**config.mk**
```make
export PLATFORM = asap7
export DESIGN_NAME = memory_access
export DESIGN_NICKNAME = d
export VERILOG_FILES = /design/src/rtl/memory_access.sv
export SDC_FILE = /design/constraint.sdc
export NUM_CORES = 1
export LEC_CHECK = 0
export BUFFER_PORTS_ARGS = -buffer_cell BUFx2_ASAP7_75t_R
export CAP_MARGIN = 20
export CELL_PAD_IN_SITES_DETAIL_PLACEMENT = 1
export CELL_PAD_IN_SITES_GLOBAL_PLACEMENT = 1
export CORE_MARGIN = 1
export CORE_UTILIZATION = 44
export CORNER = BC
export DETAILED_ROUTE_END_ITERATION = 8
export GPL_ROUTABILITY_DRIVEN = 1
export PLACE_DENSITY_LB_ADDON = 0.1
export SLEW_MARGIN = 25
export SYNTH_ARGS = -nofsm -noshare
export SYNTH_HDL_FRONTEND = slang
export SYNTH_SLANG_ARGS = --single-unit
export TNS_END_PERCENT = 20
```
**constraint.sdc**
```tcl
# times in ps, capacitances in fF
create_clock -name clk -period 860 [get_ports clk]
set_input_delay 43 -clock clk [delete_from_list [all_inputs] [get_ports clk]]
set_output_delay 43 -clock clk [all_outputs]
set_load 1 [all_outputs]
```
**src/rtl/memory_access.sv**
```systemverilog
// Memory-access pipeline stage: data-memory loads/stores over a req/ack bus, pass-through otherwise.
// Optional ack watchdog enabled by defining MEMORY_ACCESS_TIMEOUT_EN.
package memory_access_pkg;
  localparam int unsigned XLEN   = 32;
  localparam int unsigned REG_AW = 5;

  localparam logic [1:0] RD_ALU    = 2'd0;
  localparam logic [1:0] RD_MEMORY = 2'd1;
  localparam logic [1:0] RD_PC     = 2'd2;

  localparam logic [1:0] MASK_BYTE = 2'b00;
  localparam logic [1:0] MASK_HALF = 2'b01;
  localparam logic [1:0] MASK_WORD = 2'b10;

  typedef struct packed {
    logic       memory_we;
    logic [1:0] reg_rd_src;
    logic [1:0] memory_mask;
    logic       sign_ext;
    logic       ebreak;
  } instruction_t;

  typedef struct packed {
    logic [REG_AW-1:0] target;
    logic [XLEN-1:0]   value;
    logic [XLEN-1:0]   store_value;
  } stage_data_t;

  typedef struct packed {
    logic            valid;
    logic            ready;
    logic [XLEN-1:0] pc;
    instruction_t    instruction;
    stage_data_t     data;
  } stage_status_t;

  typedef struct packed {
    logic [REG_AW-1:0] target;
    logic [XLEN-1:0]   value;
    logic              valid;
  } forwarding_data_status_t;
endpackage

module memory_access
  import memory_access_pkg::*;
#(
  parameter int unsigned TIMEOUT_CYCLES = 255
) (
  input  logic                    clk,
  input  logic                    rst,
  input  logic                    flush,
  input  stage_status_t           stage_in,
  output stage_status_t           stage_out,
  output forwarding_data_status_t data_out,
  output logic                    mem_req,
  output logic                    mem_we,
  output logic [XLEN-1:0]         mem_address,
  output logic [3:0]              mem_byte_en,
  output logic [XLEN-1:0]         mem_write_data,
  input  logic                    mem_ack,
  input  logic [XLEN-1:0]         mem_read_data,
  output logic                    misaligned,
  output logic                    bus_error
);

  typedef enum logic [1:0] {S_IDLE, S_WAIT_ACK, S_DONE} state_t;

  state_t          r_state, w_next_state;
  stage_status_t   r_stage;
  logic            r_squash;
  logic [XLEN-1:0] r_load;
  logic            r_mem_req;
  logic            r_misaligned;

  logic            w_mem_op, w_accept, w_misalign_in;
  logic            w_timeout, w_timed_out;
  logic [1:0]      w_lane;
  logic [XLEN-1:0] w_shifted, w_load_aligned;
  logic            w_store, w_squash_done;
  logic            w_unused;

  assign w_unused = ^{stage_in.ready, 32'(TIMEOUT_CYCLES)};

  assign w_mem_op = stage_in.valid &&
                    (stage_in.instruction.memory_we || stage_in.instruction.reg_rd_src == RD_MEMORY);
  assign w_accept = w_mem_op && !flush && (r_state != S_WAIT_ACK);
  assign w_misalign_in =
      ((stage_in.instruction.memory_mask == MASK_HALF) && stage_in.data.value[0]) ||
      (stage_in.instruction.memory_mask[1] && (stage_in.data.value[1:0] != 2'b00));

`ifdef MEMORY_ACCESS_TIMEOUT_EN
  localparam int unsigned CNT_W = ($clog2(TIMEOUT_CYCLES + 1) > 8) ? $clog2(TIMEOUT_CYCLES + 1) : 8;
  logic [CNT_W-1:0] r_cnt;
  logic             r_timed_out;
  logic             r_bus_error;

  assign w_timeout   = (r_state == S_WAIT_ACK) && !mem_ack && (r_cnt == CNT_W'(TIMEOUT_CYCLES - 1));
  assign w_timed_out = r_timed_out;
  assign bus_error   = r_bus_error;

  // Ack watchdog: counts cycles spent in WAIT_ACK
  always_ff @(posedge clk or posedge rst) begin
    if (rst) begin
      r_cnt       <= '0;
      r_timed_out <= 1'b0;
      r_bus_error <= 1'b0;
    end else begin
      r_cnt       <= (r_state == S_WAIT_ACK) ? r_cnt + CNT_W'(1) : '0;
      r_bus_error <= w_timeout;
      if (w_accept)
        r_timed_out <= 1'b0;
      else if (w_timeout)
        r_timed_out <= 1'b1;
    end
  end
`else
  assign w_timeout   = 1'b0;
  assign w_timed_out = 1'b0;
  assign bus_error   = 1'b0;
`endif

  // Lane selection and load alignment from the latched address
  always_comb begin
    w_lane = 2'b00;
    case (r_stage.instruction.memory_mask)
      MASK_BYTE: w_lane = r_stage.data.value[1:0];
      MASK_HALF: w_lane = {r_stage.data.value[1], 1'b0};
      default:   w_lane = 2'b00;
    endcase
    w_shifted      = mem_read_data >> {w_lane, 3'b000};
    w_load_aligned = mem_read_data;
    case (r_stage.instruction.memory_mask)
      MASK_BYTE: w_load_aligned = {{24{r_stage.instruction.sign_ext & w_shifted[7]}}, w_shifted[7:0]};
      MASK_HALF: w_load_aligned = {{16{r_stage.instruction.sign_ext & w_shifted[15]}}, w_shifted[15:0]};
      default:   w_load_aligned = mem_read_data;
    endcase
  end

  always_ff @(posedge clk or posedge rst) begin
    if (rst) r_state <= S_IDLE;
    else     r_state <= w_next_state;
  end

  always_comb begin
    w_next_state = r_state;
    case (r_state)
      S_IDLE:     if (w_accept) w_next_state = w_misalign_in ? S_DONE : S_WAIT_ACK;
      S_WAIT_ACK: if (mem_ack || w_timeout) w_next_state = S_DONE;
      S_DONE:     if (w_accept) w_next_state = w_misalign_in ? S_DONE : S_WAIT_ACK;
                  else          w_next_state = S_IDLE;
      default:    w_next_state = S_IDLE;
    endcase
  end

  // Instruction latch, load capture and bus request
  always_ff @(posedge clk or posedge rst) begin
    if (rst) begin
      r_stage      <= '0;
      r_squash     <= 1'b0;
      r_load       <= '0;
      r_mem_req    <= 1'b0;
      r_misaligned <= 1'b0;
    end else begin
      r_mem_req    <= (w_next_state == S_WAIT_ACK);
      r_misaligned <= w_accept && w_misalign_in;
      if (w_accept) begin
        r_stage  <= stage_in;
        r_squash <= 1'b0;
        r_load   <= '0;
      end else if (r_state == S_WAIT_ACK) begin
        if (flush)   r_squash <= 1'b1;
        if (mem_ack) r_load   <= w_load_aligned;
      end
    end
  end

  assign w_store       = r_stage.instruction.memory_we;
  assign w_squash_done = r_squash || flush;

  always_comb begin
    stage_out       = stage_in;
    stage_out.ready = 1'b1;
    data_out.target = stage_in.data.target;
    data_out.value  = stage_in.data.value;
    data_out.valid  = stage_in.valid && (stage_in.data.target != '0);
    case (r_state)
      S_IDLE: begin
        if (w_mem_op) begin
          stage_out.valid = 1'b0;
          stage_out.ready = !w_accept;
          data_out.valid  = 1'b0;
        end
      end
      S_WAIT_ACK: begin
        stage_out       = r_stage;
        stage_out.valid = 1'b0;
        stage_out.ready = 1'b0;
        data_out.target = r_stage.data.target;
        data_out.value  = '0;
        data_out.valid  = 1'b0;
      end
      S_DONE: begin
        stage_out                    = r_stage;
        stage_out.valid              = !w_squash_done;
        stage_out.ready              = 1'b1;
        stage_out.instruction.ebreak = r_stage.instruction.ebreak | w_timed_out;
        stage_out.data.value         = w_store ? r_stage.data.value : r_load;
        stage_out.data.target        = (w_store || w_squash_done) ? '0 : r_stage.data.target;
        data_out.target              = stage_out.data.target;
        data_out.value               = w_store ? '0 : r_load;
        data_out.valid               = !w_store && !w_squash_done && (r_stage.data.target != '0);
      end
      default: ;
    endcase
  end

  // Bus outputs are held at zero whenever no request is outstanding
  assign mem_req        = r_mem_req;
  assign mem_we         = r_mem_req & r_stage.instruction.memory_we;
  assign mem_address    = r_mem_req ? {r_stage.data.value[XLEN-1:2], 2'b00} : '0;
  assign misaligned     = r_misaligned;
  assign mem_byte_en    = !r_mem_req ? 4'b0000 :
                          (r_stage.instruction.memory_mask == MASK_BYTE) ? (4'b0001 << w_lane) :
                          (r_stage.instruction.memory_mask == MASK_HALF) ? (4'b0011 << w_lane) : 4'b1111;
  assign mem_write_data = !r_mem_req ? '0 :
                          (r_stage.instruction.memory_mask == MASK_BYTE) ? {4{r_stage.data.store_value[7:0]}} :
                          (r_stage.instruction.memory_mask == MASK_HALF) ? {2{r_stage.data.store_value[15:0]}} :
                          r_stage.data.store_value;

endmodule

```
# [Word level (Yosys, flattened, before mapping)]
# Index checks and enable logic that the tools add are counted.
[classes] eq_ne=7 shift=3 mux=29 n_bitwise=3 reduce_logical=27
[op_table] op="2-to-1 mux 32 bit" count=9
[op_table] op="one-hot mux 108 bit (2 select lines)" count=1
[op_table] op="one-hot mux 37 bit (2 select lines)" count=1
[op_table] op="one-hot mux 32 bit (2 select lines)" count=1
[op_table] op=">> shifter 32 x 5 -> 16 bit" count=1
[op_table] op="2-to-1 mux 4 bit" count=3
[op_table] op="one-hot mux 2 bit (3 select lines)" count=2
[op_table] op="== test 2 x 1 -> 1 bit, second input constant" count=5
[op_table] op="2-to-1 mux 2 bit" count=5
[op_table] op="nonzero test 5 bit" count=2
[op_table] op="logical AND 1 bit" count=9
[op_table] op="nonzero test 2 bit" count=4
[op_table] op="2-to-1 mux 5 bit" count=1
[op_table] op="zero test 1 bit" count=4
[op_table] op="zero test 2 bit" count=2
[op_table] op="logical OR 1 bit" count=4
[op_table] op="2-to-1 mux 1 bit" count=4
[op_table] op="one-hot mux 2 bit (2 select lines)" count=1
[op_table] op="AND reduction 2 bit" count=2
[op_table] op="<< shifter 1 x 2 -> 4 bit, first input constant" count=1
[op_table] op="<< shifter 2 x 2 -> 4 bit, first input constant" count=1
[op_table] op="AND 1 bit" count=3
[op_table] op="one-hot mux 1 bit (3 select lines)" count=1
[op_table] op="== test 2 bit, second input constant" count=1
[op_table] op="!= test 2 x 1 -> 1 bit, second input constant" count=1
[totals] register_bits=145 input_bits=146 out_inout_bits=220 word_cells=83

# [Logic depth before layout (Yosys ltp)]
# Gate-level depths: netlist of run 1.
[logic_depth] ltp_word=8 depth_mapped=9 depth_no_buf=5

# [Least setup slack after synthesis of run 1]
# Ideal clock, no wire load.
[synth_path] path_kind="register to output" start="register r_state[1]" end="output port stage_out[78] in the netlist's numbering" arrival_time_ps=189.7 t_required_ps=817.0 path_slack_ps=627.3 stages_incl_launch_ff=9 n_path_buf=3 cell_sequence="DFFASRHQNx1 -> INVx1 -> AND2x2 -> BUFx3 -> OR2x2 -> BUFx3 -> BUFx3 -> NAND2x1 -> OA21x2"
[synth_rtl] item="start, declared" line_no="68" text="state_t r_state, w_next_state;"
[synth_rtl] item="start signal, assigned" line_no="141" text="else r_state <= w_next_state;"
[synth_rtl] item="end, declared" line_no="53" text="output stage_status_t stage_out,"

# [Worst setup path after layout of run 1]
[layout_path] start="register r_state[0]" end="register r_stage[37] in the netlist's numbering"
[layout_between] elab_chain_cells=2
[layout_lines] item="!= test 2 x 1 -> 1 bit" line_no="86" text="assign w_accept = w_mem_op && !flush && (r_state != S_WAIT_ACK);"
[layout_lines] item="logical AND 1 bit" line_no="86"
[layout_lines] item="end signal, assigned" line_no="167" text="r_stage <= stage_in;"
[layout_lines] item="end, declared" line_no="69" text="stage_status_t r_stage;"
# Every way passes these cells.
# A chain may end at the register's enable or synchronous reset.

==> results of run 1 <==
## layer usage
layer | track usage, % | part of all wire (%) | vias to the layer above
M7 | 0 | 0 | -
M6 | 0 | 0 | 0
M5 | 4.40 | 5.0 | 0
M4 | 5.35 | 11 | 225
M3 | 25.4 | 48 | 854
M2 | 27.0 | 36 | 6802
M1 | - | - | 4585
## metrics by stage
step	total power, W	instance area [sq um]
2_1_floorplan	0.000656	149
3_3_place_gp	0.000739	168
3_5_place_dp	0.000743	168
4_1_cts	0.00101	181
5_1_grt	0.00104	183
6_report	0.00102	183
## power breakdown
part	internal (W)	total, W	leakage, nW	switching (W)
combinational	0.000223	0.000403	73.9	0.000180
sequential	0.000295	0.000356	17.2	0.0000613
clock	0.000144	0.000257	4.64	0.000113
total	0.000661	0.00102	95.8	0.000354
## layout make-up
| type | count | area, sq um |
|---|---|---|
| clock buffers | 22 | 4.21 |
| clock inverters | 10 | 1.09 |
| fillers | 2542 | 138 |
| inverters | 100 | 4.43 |
| multi-input cells | 717 | 71.6 |
| flip-flops and latches | 144 | 54.6 |
| well taps | 132 | 3.85 |
| tie cells | 147 | 6.43 |
| repair buffers | 485 | 36.7 |
## Yosys cell counts (all sizes together) (3+ instances only)
cell,instances
AO21,71
NAND2,179
NOR2,44
BUF,135
AND2,23
AND3,16
OR2,9
AO22,19
AO221,7
AND4,3
OR3,41
OA21,202
AO211,8
DFFASRHQN,144
INV,100
AOI211,8
AO32,36
OA211,44
## tightest hold or removal path, cell delays in order
cell	delay (ps)
BUFx2	10
BUFx2	13
OA21x2	16
## flip-flops by register name, indices dropped and copies added (netlist names)
signal      flops
misaligned      1
r_load         32
r_squash        1
r_stage       107
r_state         2
w_store         1
## what timing repair did
action                                  in CTS  in global routing
hold buffers                               110                  1
hold endpoints to repair                   143                  3
endpoints found under the setup margin       0                  0
## kinds of logic after synthesis
| kind of cell | count (synthesis) | synth area share [%] |
|---|---|---|
| compound gates | 399 | 30.5 |
| buf+inv | 235 | 11.6 |
| flops | 144 | 38.2 |
| other cells | 2 | 0.0613 |
| simple gates | 318 | 19.6 |
## worst max path at each step
stage / startpoint / end / slack, ps / depth (start not counted)
after floorplan: rst / misaligned / 548 / 1
after global placement: r_state[0] / stage_out[15] / 362 / 6
after detailed placement: r_state[0] / stage_out[15] / 362 / 6
after CTS: r_state[0] / stage_out[15] / 291 / 6
after global routing: r_state[0] / stage_out[27] / 338 / 7
final: r_state[0] / r_stage[37] / 346 / 6
## cell usage in the layout, fill, tap and decap left out, types with 4 or more instances in the layout
cell type    instances
AO221x1              7
DFFASRHQNx1        144
AND2x2              22
NOR2x1              44
BUFx10              18
BUFx2              474
AND3x1              16
BUFx3                4
BUFx6f               4
INVx3                4
INVx4                4
NAND2x1            179
INVx1               97
AO22x1              19
AO21x1              71
TIEHIx1            144
AO211x2              8
OR2x2                9
AOI211x1             8
OA21x2             202
AO32x1              36
OA211x2             44
OR3x1               40
==> summary by stage, run 1 <==
Status
The run finished with clean final reports.

Clock tree
Counting every sink on the clock net gives 144. The number of setup buffers added after CTS is 0. The latest clock arrival within the worst-skew pair is 65 ps.

The clock-pin slew of the registers on the worst-case setup and hold paths is 13 ps. In this run the deepest clock path goes through 2 buffers. The count of instances resized after the clock tree is built is 0. The level count of the clock H-tree is 4. The root cell of the clock tree is BUFx4.

The number of buffers added by the clock tree synthesis step is 17. The clock tree from TritonCTS is built.

Routing
The first routing iteration left 303 violations. Wire segments on M4 add up to 473 microns in the final route. The routed design uses 2090 microns of M3 wire.

The routed layout has 12,466 vias. The first-pass iteration count of the detailed router is 4. In the final routing, the length of wire on M2 measures 1540 microns. In the routed layout, each cell is associated on average with a via count of 7.10. After detailed routing, the total wire length is 4320 microns.

Dividing the detail-routed wire length by the instance count gives 2.46 microns. For this run, design rule violations remaining after detail routing come to 0. The number of nets with antenna violations after detailed routing is 0.

Layout
The fraction of final layout cells sized beyond drive strength 1 is 49.7%. For this run, the number of standard cells in the final layout without fillers is 1,757. The end-of-flow core utilization is 57.1%. The diode insertion count for antenna repair is 0. For this run, the post-layout net count is 1,758. Compared with the post-synthesis result, the final layout area differs by 28.1%.

STA
The smallest clock period supported by the final layout is computed as 514 ps. Summed over all failing endpoints, the final setup total negative slack is 0 ps. The worst path uses 59.8% of the clock period. The slack of the critical path is 346 ps. At the pin with the least slew margin, the transition time is 290 ps. The final hold violation count came to 0. Based on the critical path, the design can be clocked at up to 1940 MHz. In this run the tightest slew margin relative to its limit is 9.41%. The final-layout worst hold slack is 3.98 ps.

Clock skew on the completed layout was measured at 4.96 ps. The final count of negative-setup-slack endpoints is 0. The total count of max-transition violations in the final report came to 0. Setup repair after global routing left no endpoint under its margin.

Die
The die covers 401 sq um. In this run the count of I/O pins placed on the die edge is 366. The horizontal extent of the die is 20.0 microns. The overall die height is 20.0 microns.

The initial utilization of the core area, before any placement, comes to 44.6%. The core area is 320 sq um. The number of placement rows is 66.

Power
The power density normalized to cell area is 5550 mW/mm^2. IR analysis of the VDD net gives a maximum drop of 0.00149 V. Summed over all cells, the static leakage comes to 95.8 nW.

Synthesis
The cell count after synthesis came out at 1,098. The fraction of synthesized cell area taken by the top area cell type is 38.2%. The biggest area contributor in the post-synthesis netlist is DFFASRHQNx1. Counting distinct cell types in the post-synthesis netlist gives 32. Among all flip-flop cells after synthesis, the most frequent one is DFFASRHQNx1. The area of the mapped netlist is 143 sq um. Counting flops with an async set or reset pin after synthesis yields a share of 100%. In the post-synthesis netlist, the biggest area contributors are DFFASRHQNx1, OA21x2, NAND2x1. The Yosys warning count is 1. The sequential fraction of the synthesis area is 38.2%. After synthesis the netlist holds a flip-flop and latch count of 144. A synthesized cell averages 0.130 sq um.

Worst setup path
The worst register-to-register path has a depth of 6. The highest cell delay on the worst timing path is 126 ps. The critical path contains buffers and inverters numbering 2 combined. The slowest cell on the critical path is DFFASRHQNx1. Data on the critical path is required at its endpoint by 909 ps. In this run the worst path has a maximum fanout of 100. The category of the worst setup path capture point is a flop.

The worst setup path is launched from a flop. The largest delay contributor family on the critical path is simple AND/OR/NAND/NOR gates. The signal on the critical path passes through INVx2 -> AND2x4 -> OR3x4 -> BUFx6f -> NAND2x1 -> OA21x2. For the worst setup path, the data arrival time is 563 ps. The setup slack of the worst register-to-register path is 346 ps.

The setup path with the least slack is of type flop to flop. The startpoint identified for the worst register-to-register timing path is r_state[0]. The endpoint of the worst register-to-register path is r_stage[37].

Global route
The first global-routing pass estimated 6470 microns of wire. The sum of overflow across all layers after global routing is 0. For this run, the total global-route usage over all layers was measured as 12.7%. Entering global routing, the biggest net connects 110 pins. The number of global-route vias before repair came to 11,811.

Placement
Prior to clock tree synthesis, the placed netlist has a worst setup slack of 362 ps. The congestion estimate from routability-driven global placement came to 0.562. The number of port buffers is 361. Counting tap cells, the placed design contains a total of 1,607 instances. Detailed placement finished with a half-perimeter wire length of 2900 microns.

Hold path
The path with the worst hold slack has its endpoint at r_stage[36]. The worst hold path belongs to the class primary input to flop. The worst hold path begins at stage_in[36]. Along the worst hold path, the cell count comes to 3.

Run
Max-cap violations in this run came to 0.
Power figures use the tool's default switching activity.
==> inputs of run 2 (changes only) <==
--- a/config.mk
+++ b/config.mk
@@ -5,12 +5,13 @@
 export SDC_FILE = /design/constraint.sdc
 export NUM_CORES = 1
 export LEC_CHECK = 0
+export ABC_AREA = 1
 export BUFFER_PORTS_ARGS = -buffer_cell BUFx2_ASAP7_75t_R
 export CAP_MARGIN = 20
 export CELL_PAD_IN_SITES_DETAIL_PLACEMENT = 1
 export CELL_PAD_IN_SITES_GLOBAL_PLACEMENT = 1
 export CORE_MARGIN = 1
-export CORE_UTILIZATION = 44
+export CORE_UTILIZATION = 36
 export CORNER = BC
 export DETAILED_ROUTE_END_ITERATION = 8
 export GPL_ROUTABILITY_DRIVEN = 1
==> constraint.sdc (replaced) <==
# times in ps, capacitances in fF
create_clock -name clk -period 435 [get_ports clk]
set_input_delay 21.75 -clock clk [delete_from_list [all_inputs] [get_ports clk]]
set_output_delay 21.75 -clock clk [all_outputs]
set_load 1 [all_outputs]
==> run 2 against run 1 <==
Against the previous run:
- global-route usage down 0.92 points
- cell area rose by 11%
- worst hold slack worse by 3.3 ps
- clock power rose by 110%
- wire length rose by 10%
- register-to-register slack got worse by 240 ps
- synthesized cell count rose by 5.9%
- synthesized area fell by 1.2%
- utilization shrank 4.7 points
- critical endpoint is now stage_out[62]
==> summary by stage, run 2 <==
Synthesis
The share of flip-flops with an asynchronous set or reset after synthesis is 100% (unchanged). The per-instance average area after synthesis is 0.121 sq um (was 0.130 sq um). The area of the mapped netlist is 141 sq um (was 143 sq um). The top cell type by total area after synthesis is DFFASRHQNx1 (unchanged).

The most frequent cell after synthesis was AO21x1 (was OA21x2). The fraction of synthesized cell area taken by the top area cell type came to 38.7% (was 38.2%). The number of unique standard cell types used by synthesis is 30 (was 32). The number of register bits inferred by synthesis was 144 (unchanged). Leading post-synthesis cells by cell area: DFFASRHQNx1, AO21x1, NOR2x1 (was DFFASRHQNx1, OA21x2, NAND2x1). The post-synthesis cell count is 1,163 (was 1,098). The prevailing post-synth register cell is DFFASRHQNx1 (unchanged). The sequential fraction of the synthesis area came to 38.7% (was 38.2%).

List of most frequent post-synthesis cells: AO21x1, NOR2x1, DFFASRHQNx1, BUFx2, INVx1 (was OA21x2, NAND2x1, DFFASRHQNx1, BUFx2, INVx1). The Yosys warning count is 1 (unchanged).

STA
The final count of negative-setup-slack endpoints came to 0 (unchanged). The transition time at the pin with the least slew margin is 276 ps (was 290 ps). The setup skew after layout is 4.92 ps (was 4.96 ps). Static timing analysis puts the maximum clock frequency at 2370 MHz. The total count of max-transition violations in the final report is 0 (unchanged). The relative slew slack is 13.6% (was 9.41%). The final hold violation count is 0 (unchanged). The final-layout worst hold slack is 0.685 ps (was 3.98 ps). The slack of the critical path is 12.2 ps (was 346 ps). The fraction of the cycle the final worst path needs is 97.2%.

For the finished layout, the period the worst path requires is 423 ps. Setup repair after global routing missed its margin: no (unchanged). The summed negative setup slack over all endpoints is 0 ps (unchanged).

Layout
The total non-filler cell area in the finished layout came to 204 sq um (was 183 sq um). The number of flip-flops under the largest register name is 107 (unchanged). The fraction of final layout cells sized beyond drive strength 1 is 43.6% (was 49.7%). Commonest non-fill, non-tap cells in the layout: BUFx2, AO21x1, NOR2x1, DFFASRHQNx1, TIEHIx1 (was BUFx2, OA21x2, NAND2x1, DFFASRHQNx1, TIEHIx1). The commonest non-fill, non-tap cell in the layout is BUFx2 (unchanged). The synthesis-to-finish area growth came to 44.5% (was 28.1%). The diode insertion count for antenna repair came to 0 (unchanged). The number of fill cells in the layout is 3,088 (was 2,542). Top flop regs: r_stage (107), r_load (32), r_state (2) (unchanged).

The largest register by flop count was r_stage (unchanged). The total number of nets in the final design was 2,105 (was 1,758).

Power
The maximum VDD drop came to 0.00368 V (was 0.00149 V). The internal power is 0.00135 W (was 0.000661 W). The total leakage power was 100 nW (was 95.8 nW).

The clock group share of total power is 24.8% (was 25.3%). The power density normalized to cell area is 10,500 mW/mm^2 (was 5550 mW/mm^2). The net switching power of the design is 0.000790 W (was 0.000354 W). The portion of total power attributed to sequential cells came to 30.5% (was 35.1%). The switching part of the total power came to 36.9% (was 34.9%). The combinational fraction of design power is 44.7% (was 39.7%). The overall power consumption is 0.00214 W (was 0.00102 W).

Routing
The number of DRC markers in iteration 0 is 281 (was 303). The number of nets with antenna violations after detailed routing is 0 (unchanged). The via density per instance is 6.44 (was 7.10). The first-pass iteration count of the detailed router is 4 (unchanged). The DRC violations left is 0 (unchanged). The total detailed-routing wirelength is 4750 microns (was 4320 microns). The total number of vias is 13,648 (was 12,466). The mean routed wirelength per cell is 2.24 microns (was 2.46 microns).

Clock tree
The clock tree buffer depth is 2 (unchanged). The clock-pin slew of the registers on the worst-case setup and hold paths came to 12 ps (was 13 ps). The number of sinks handled by clock tree synthesis is 144 (unchanged). The level count of the clock H-tree was 4 (unchanged). The clock tree from TritonCTS is built (unchanged). The root cell of the clock tree is BUFx4 (unchanged). The number of buffers added by the clock tree synthesis step is 17 (unchanged).

The latest clock arrival within the worst-skew pair came to 65 ps (about the same).

Die
The number of placement rows is 73 (was 66). The core area is 390 sq um (was 320 sq um). The horizontal extent of the die is 21.8 microns (was 20.0 microns). The starting density of the core is 36.2% (was 44.6%). The overall die height is 21.8 microns (was 20.0 microns).

The I/O pin count is 366 (unchanged). The area of the die is 475 sq um (was 401 sq um).

Worst setup path
The largest delay contributor family on the critical path is buffers and inverters (was simple AND/OR/NAND/NOR gates). The type of the worst setup path is flop to output port (was flop to flop). The worst path buffer plus inverter count is 3 (was 2). The category of the worst setup path capture point was an output port (was flop). The critical path startpoint category is a flop (unchanged). The arrival time of the worst setup path is 401 ps (was 563 ps).

The slowest cell on the critical path is DFFASRHQNx1 (unchanged). The largest fanout on the critical path was 70 (was 100). The highest cell delay on the worst timing path came to 80 ps (was 126 ps). The data required time of the critical path is 413 ps (was 909 ps).

Cells along the critical path: XNOR2x2 -> BUFx6f -> BUFx16f -> AO32x1 -> AO21x1 -> BUFx2 (was INVx2 -> AND2x4 -> OR3x4 -> BUFx6f -> NAND2x1 -> OA21x2).

Hold path
The type of the worst min-delay path is primary input to flop (unchanged).

Run
The number of max-cap violations is 0 (unchanged).

Placement
The placed cell area is 170 sq um (was 168 sq um). The final weighted congestion in routability-driven placement is 0.569 (was 0.562). The minimum setup slack after placement is 109 ps (was 362 ps). The number of port buffers is 361 (unchanged). The final HPWL from detailed placement is 3240 microns (was 2900 microns).

Global route
The global-route wire length before repair came to 7090 microns (was 6470 microns). The sum of overflow across all layers after global routing was 0 (unchanged). The number of global-route vias before repair is 13,092 (was 11,811). The maximum number of pins on one net before global-route repair is 135 (was 110). The total routing usage reported by global routing is 11.7% (was 12.7%).

Status
Run status: complete, no violations (unchanged).
==> run 2: cell types whose count changed in the layout (fill, tap and decap cells not counted), sizes merged, moves of 41 or more <==
cell	before	now
AO21	71	275
BUF	507	788
NAND2	179	53
NOR2	44	273
OA21	202	18
OA211	44	1
OR3	41	0
==> run 2: kinds of logic (layout without fill, tap and decap cells) <==
group | after synthesis | after routing | share of synthesized area [%]
AOI/OAI and AO/OA | 399 | 399 | 27.2
and+or+nand+nor | 368 | 368 | 23.2
buffers and inverters | 249 | 913 | 10.7
DFF | 144 | 144 | 38.7
other | 2 | 147 | 0.0620
xor gates and xnor gates | 1 | 1 | 0.114
==> run 2: metal layers <==
layer / vias up / wire [microns] / GRT usage (%)
M7: - / 0 / 0
M2: 7445 / 1690 / 24.0
M5: 0 / 180 / 3.37
M3: 813 / 2400 / 25.0
M1: 5182 / - / -
M4: 208 / 480 / 4.87
M6: 0 / 0 / 0
==> run 2: path summary, 6_finish.rpt <==
path                       slack, ps               from  depth (start not counted)             to
max reg2reg                      105        r_stage[72]                          9     r_load[28]
max in group asynchronous        314                rst                          5    r_stage[26]
min reg2reg                       50          r_load[8]                          3      r_load[8]
min in group asynchronous          4                rst                          4    r_stage[57]
max                               12         r_state[0]                          6  stage_out[62]
min                              0.7  mem_read_data[15]                          5     r_load[15]
==> run 2: power by group through the flow <==
stage	registers, W	clock network [W]	logic, W
global route	0.000661	0.000555	0.00100
CTS	0.000654	0.000538	0.000940
finish	0.000655	0.000532	0.000959
global placement	0.000660	0	0.000798
detailed placement	0.000662	0	0.000802
floorplan	0.000632	0	0.000641
==> run 2: stage by stage <==
stage,cells,utilization [%]
CTS,2080,51.5
detailed placement,1699,43.6
finish,2118,52.3
floorplan,1308,-
global route,2118,52.3
global placement,1699,43.6
==> run 2: worst reg2reg max path, stage delays in order, from the launching register on <==
cell         delay [ps]
DFFASRHQNx1          77
NAND2x2              62
INVx2                16
NAND2x2              31
NAND2x2              32
NOR2x2               12
OAI21x1              10
NAND2x2              38
AOI21x1              23
OAI21x1              12
==> run 2: cell type report <==
type | instances | area (sq um) | area share [%]
inverters | 119 | 5.32 | 2.61
clock buffers | 26 | 4.93 | 2.42
well taps | 146 | 4.26 | 2.09
repair buffers | 762 | 56.5 | 27.7
flip-flops and latches | 144 | 54.6 | 26.8
multi-input cells | 768 | 71.3 | 35.0
clock inverters | 6 | 0.496 | 0.243
tie cells | 147 | 6.43 | 3.15
==> run 2: what timing repair did <==
action,in CTS,in global routing
setup buffers,0,0
endpoints found under the setup margin,0,0
endpoints found under the hold margin,189,25
hold buffers,349,36
gates resized for setup,0,0
==> inputs of run 3 (changes only) <==
--- a/config.mk
+++ b/config.mk
@@ -13,6 +13,7 @@
 export CORE_MARGIN = 1
 export CORE_UTILIZATION = 36
 export CORNER = BC
+export CTS_BUF_LIST = BUFx2_ASAP7_75t_R
 export DETAILED_ROUTE_END_ITERATION = 8
 export GPL_ROUTABILITY_DRIVEN = 1
 export PLACE_DENSITY_LB_ADDON = 0.1
==> run 3 against run 2 <==
Against the previous run:
- combinational power rose by 3.1%
- cell area rose by 1.9%
- maximum frequency rose by 1.1%
- clock skew fell by 0.65 ps
- sequential power barely moved
- sequential share of layout area fell by 0.49 points
- global-route usage barely moved
- final cell count rose by 4.3%
- wire length rose by 6.6%
- die area did not move
- worst setup slack improved by 4.4 ps
- largest power group unchanged
- highest routed layer unchanged
==> summary by stage, run 3 (synthesis results as in run 2) <==
Global route
The total routing usage reported by global routing is 11.8% (was 11.7%). The sum of overflow across all layers after global routing came to 0 (unchanged). The global-route wire length before repair is 7110 microns (was 7090 microns). The maximum number of pins on one net before global-route repair is 135 (unchanged). The number of global-route vias before repair is 13,070 (was 13,092).

Run
The number of max-cap violations is 0 (unchanged).

Routing
The total number of vias is 14,173 (was 13,648). The DRC violations left is 0 (unchanged). The number of DRC markers in iteration 0 is 371 (was 281). The mean routed wirelength per cell came to 2.29 microns (was 2.24 microns). The total detailed-routing wirelength came to 5070 microns (was 4750 microns). The via density per instance is 6.41 (was 6.44). The first-pass iteration count of the detailed router is 4 (unchanged). The number of nets with antenna violations after detailed routing is 0 (unchanged).

Status
Run status: complete, no violations (unchanged).

Worst setup path
The worst path buffer plus inverter count is 4 (was 3). The arrival time of the worst setup path is 397 ps (was 401 ps). The category of the worst setup path capture point is an output port (unchanged). The data required time of the critical path was 413 ps (about the same). The cell seen most often among critical-path stages is BUFx16f. The type of the worst setup path was flop to output port (unchanged).

Cells along the critical path: XNOR2x2 -> BUFx6f -> BUFx16f -> BUFx16f -> AO32x1 -> AO21x1 -> BUFx2 (was XNOR2x2 -> BUFx6f -> BUFx16f -> AO32x1 -> AO21x1 -> BUFx2). The largest fanout on the critical path is 69 (was 70). The critical path startpoint category was a flop (unchanged).

The largest delay contributor family on the critical path is buffers and inverters (unchanged). The highest cell delay on the worst timing path was 83 ps (was 80 ps). The slowest cell on the critical path was DFFASRHQNx1 (unchanged). The setup slack of the worst register-to-register path is 101 ps (was 105 ps).

Placement
The final HPWL from detailed placement is 3240 microns (unchanged). The final weighted congestion in routability-driven placement is 0.569 (unchanged). The number of port buffers is 361 (unchanged). The post-placement cell count was 1,699 (unchanged).

Die
The horizontal extent of the die is 21.8 microns (unchanged). The I/O pin count is 366 (unchanged). The starting density of the core came to 36.2% (unchanged).

The area of the die is 475 sq um (unchanged). The overall die height was 21.8 microns (unchanged). The core area was 390 sq um (unchanged).

The number of placement rows came to 73 (unchanged).

Clock tree
The level count of the clock H-tree is 4 (unchanged). The number of sinks handled by clock tree synthesis is 144 (unchanged). The count of instances resized after the clock tree is built was 0 (unchanged). The clock tree buffer depth is 2 (unchanged).

The number of setup buffers added after CTS was 0 (unchanged). The root cell of the clock tree is BUFx2 (was BUFx4). The clock-pin slew of the registers on the worst-case setup and hold paths is 28 ps (was 12 ps).

The number of buffers added by the clock tree synthesis step is 17 (unchanged). The clock tree from TritonCTS is built (unchanged). The number of hold buffers added after cts came to 347 (was 349). The latest clock arrival within the worst-skew pair came to 63 ps (was 65 ps).

Layout
Commonest non-fill, non-tap cells in the layout: BUFx2, AO21x1, NOR2x1, DFFASRHQNx1, TIEHIx1 (unchanged). The fraction of final layout cells sized beyond drive strength 1 is 46.1% (was 43.6%). The synthesis-to-finish area growth is 47.3% (was 44.5%). The diode insertion count for antenna repair was 0 (unchanged). The total number of nets in the final design came to 2,197 (was 2,105).

Top flop regs: r_stage (107), r_load (32), r_state (2) (unchanged). The number of standard cells in the final layout excluding fillers is 2,210 (was 2,118). The commonest non-fill, non-tap cell in the layout is BUFx2 (unchanged).

The largest register by flop count was r_stage (unchanged). The number of flip-flops under the largest register name came to 107 (unchanged).

STA
The summed negative setup slack over all endpoints came to 0 ps (unchanged). The final critical-path required period is 418 ps (was 423 ps). The final count of negative-setup-slack endpoints is 0 (unchanged). The final hold violation count is 0 (unchanged). The transition time at the pin with the least slew margin is 268 ps (was 276 ps). The fraction of the cycle the final worst path needs is 96.2% (was 97.2%). The relative slew slack is 16.4% (was 13.6%). Setup repair after global routing missed its margin: no (unchanged). The setup skew after layout is 4.27 ps (was 4.92 ps). The maximum clock frequency was 2390 MHz (was 2370 MHz). The total count of max-transition violations in the final report is 0 (unchanged).

Power
The total leakage power came to 101 nW (was 100 nW). The power density normalized to cell area came to 9200 mW/mm^2 (was 10,500 mW/mm^2). The maximum VDD drop was 0.00217 V (was 0.00368 V).

Hold path
The type of the worst min-delay path was primary input to flop (unchanged).
==> run 3: cell types whose count changed in the layout (fill, tap and decap cells not counted), sizes merged <==
cell / before / now
INV: 125 / 131
BUF: 788 / 874
==> run 3: metal layers <==
layer / wire (microns) / global-route usage [%] / vias up / part of all wire (%)
M1: - / - / 5366 / -
M2: 1750 / 24.0 / 7717 / 34
M3: 2620 / 25.2 / 886 / 52
M4: 513 / 4.87 / 204 / 10
M5: 183 / 3.36 / 0 / 3.6
M6: 0 / 0 / 0 / 0
M7: 0 / 0 / - / 0
==> run 3: report_power, final <==
part | total (W) | switching, W | internal (W)
Clock | 0.000270 | 0.000195 | 0.0000746
Sequential | 0.000652 | 0.000117 | 0.000534
Combinational | 0.000989 | 0.000476 | 0.000513
==> run 3: metrics by stage <==
step                      cell area [sq um]  setup slack, ps  hold slack [ps]  power (W)  util [%]
after floorplan                         147              144             24.7    0.00127         -
after global placement                  170              112             37.5    0.00146      43.6
after detailed placement                170              109             37.6    0.00146      43.6
after CTS                               197             68.2            -18.7    0.00186      50.6
after global routing                    208             5.22           -0.602    0.00198      53.3
final                                   208             16.7             5.95    0.00191      53.3
==> run 3: path summary, 6_finish.rpt <==
path | cells after the start | to | startpoint
worst max-delay path | 7 | stage_out[62] | r_state[0]
worst min-delay path | 5 | r_stage[14] | stage_in[14]
worst max register to register | 9 | r_load[30] | r_stage[72]
worst min register to register | 3 | r_load[8] | r_load[8]
max in group asynchronous | 6 | r_stage[26] | rst
min in group asynchronous | 5 | r_stage[46] | rst
==> run 3: layout make-up <==
cell class / instances / area (sq um)
Clock buffer: 20 / 1.46
Tie cell: 147 / 6.43
Tap cell: 146 / 4.26
Sequential cell: 144 / 54.6
Inverter: 119 / 5.32
Fill cell: 3171 / 182
Timing Repair Buffer: 854 / 63.4
Clock inverter: 12 / 0.846
Multi-Input combinational cell: 768 / 71.3
==> run 3: worst min-delay path: cells and delay by family <==
kind,cells,cell delay [ps]
buffers and inverters,4,48
AO/OA/AOI/OAI,1,14
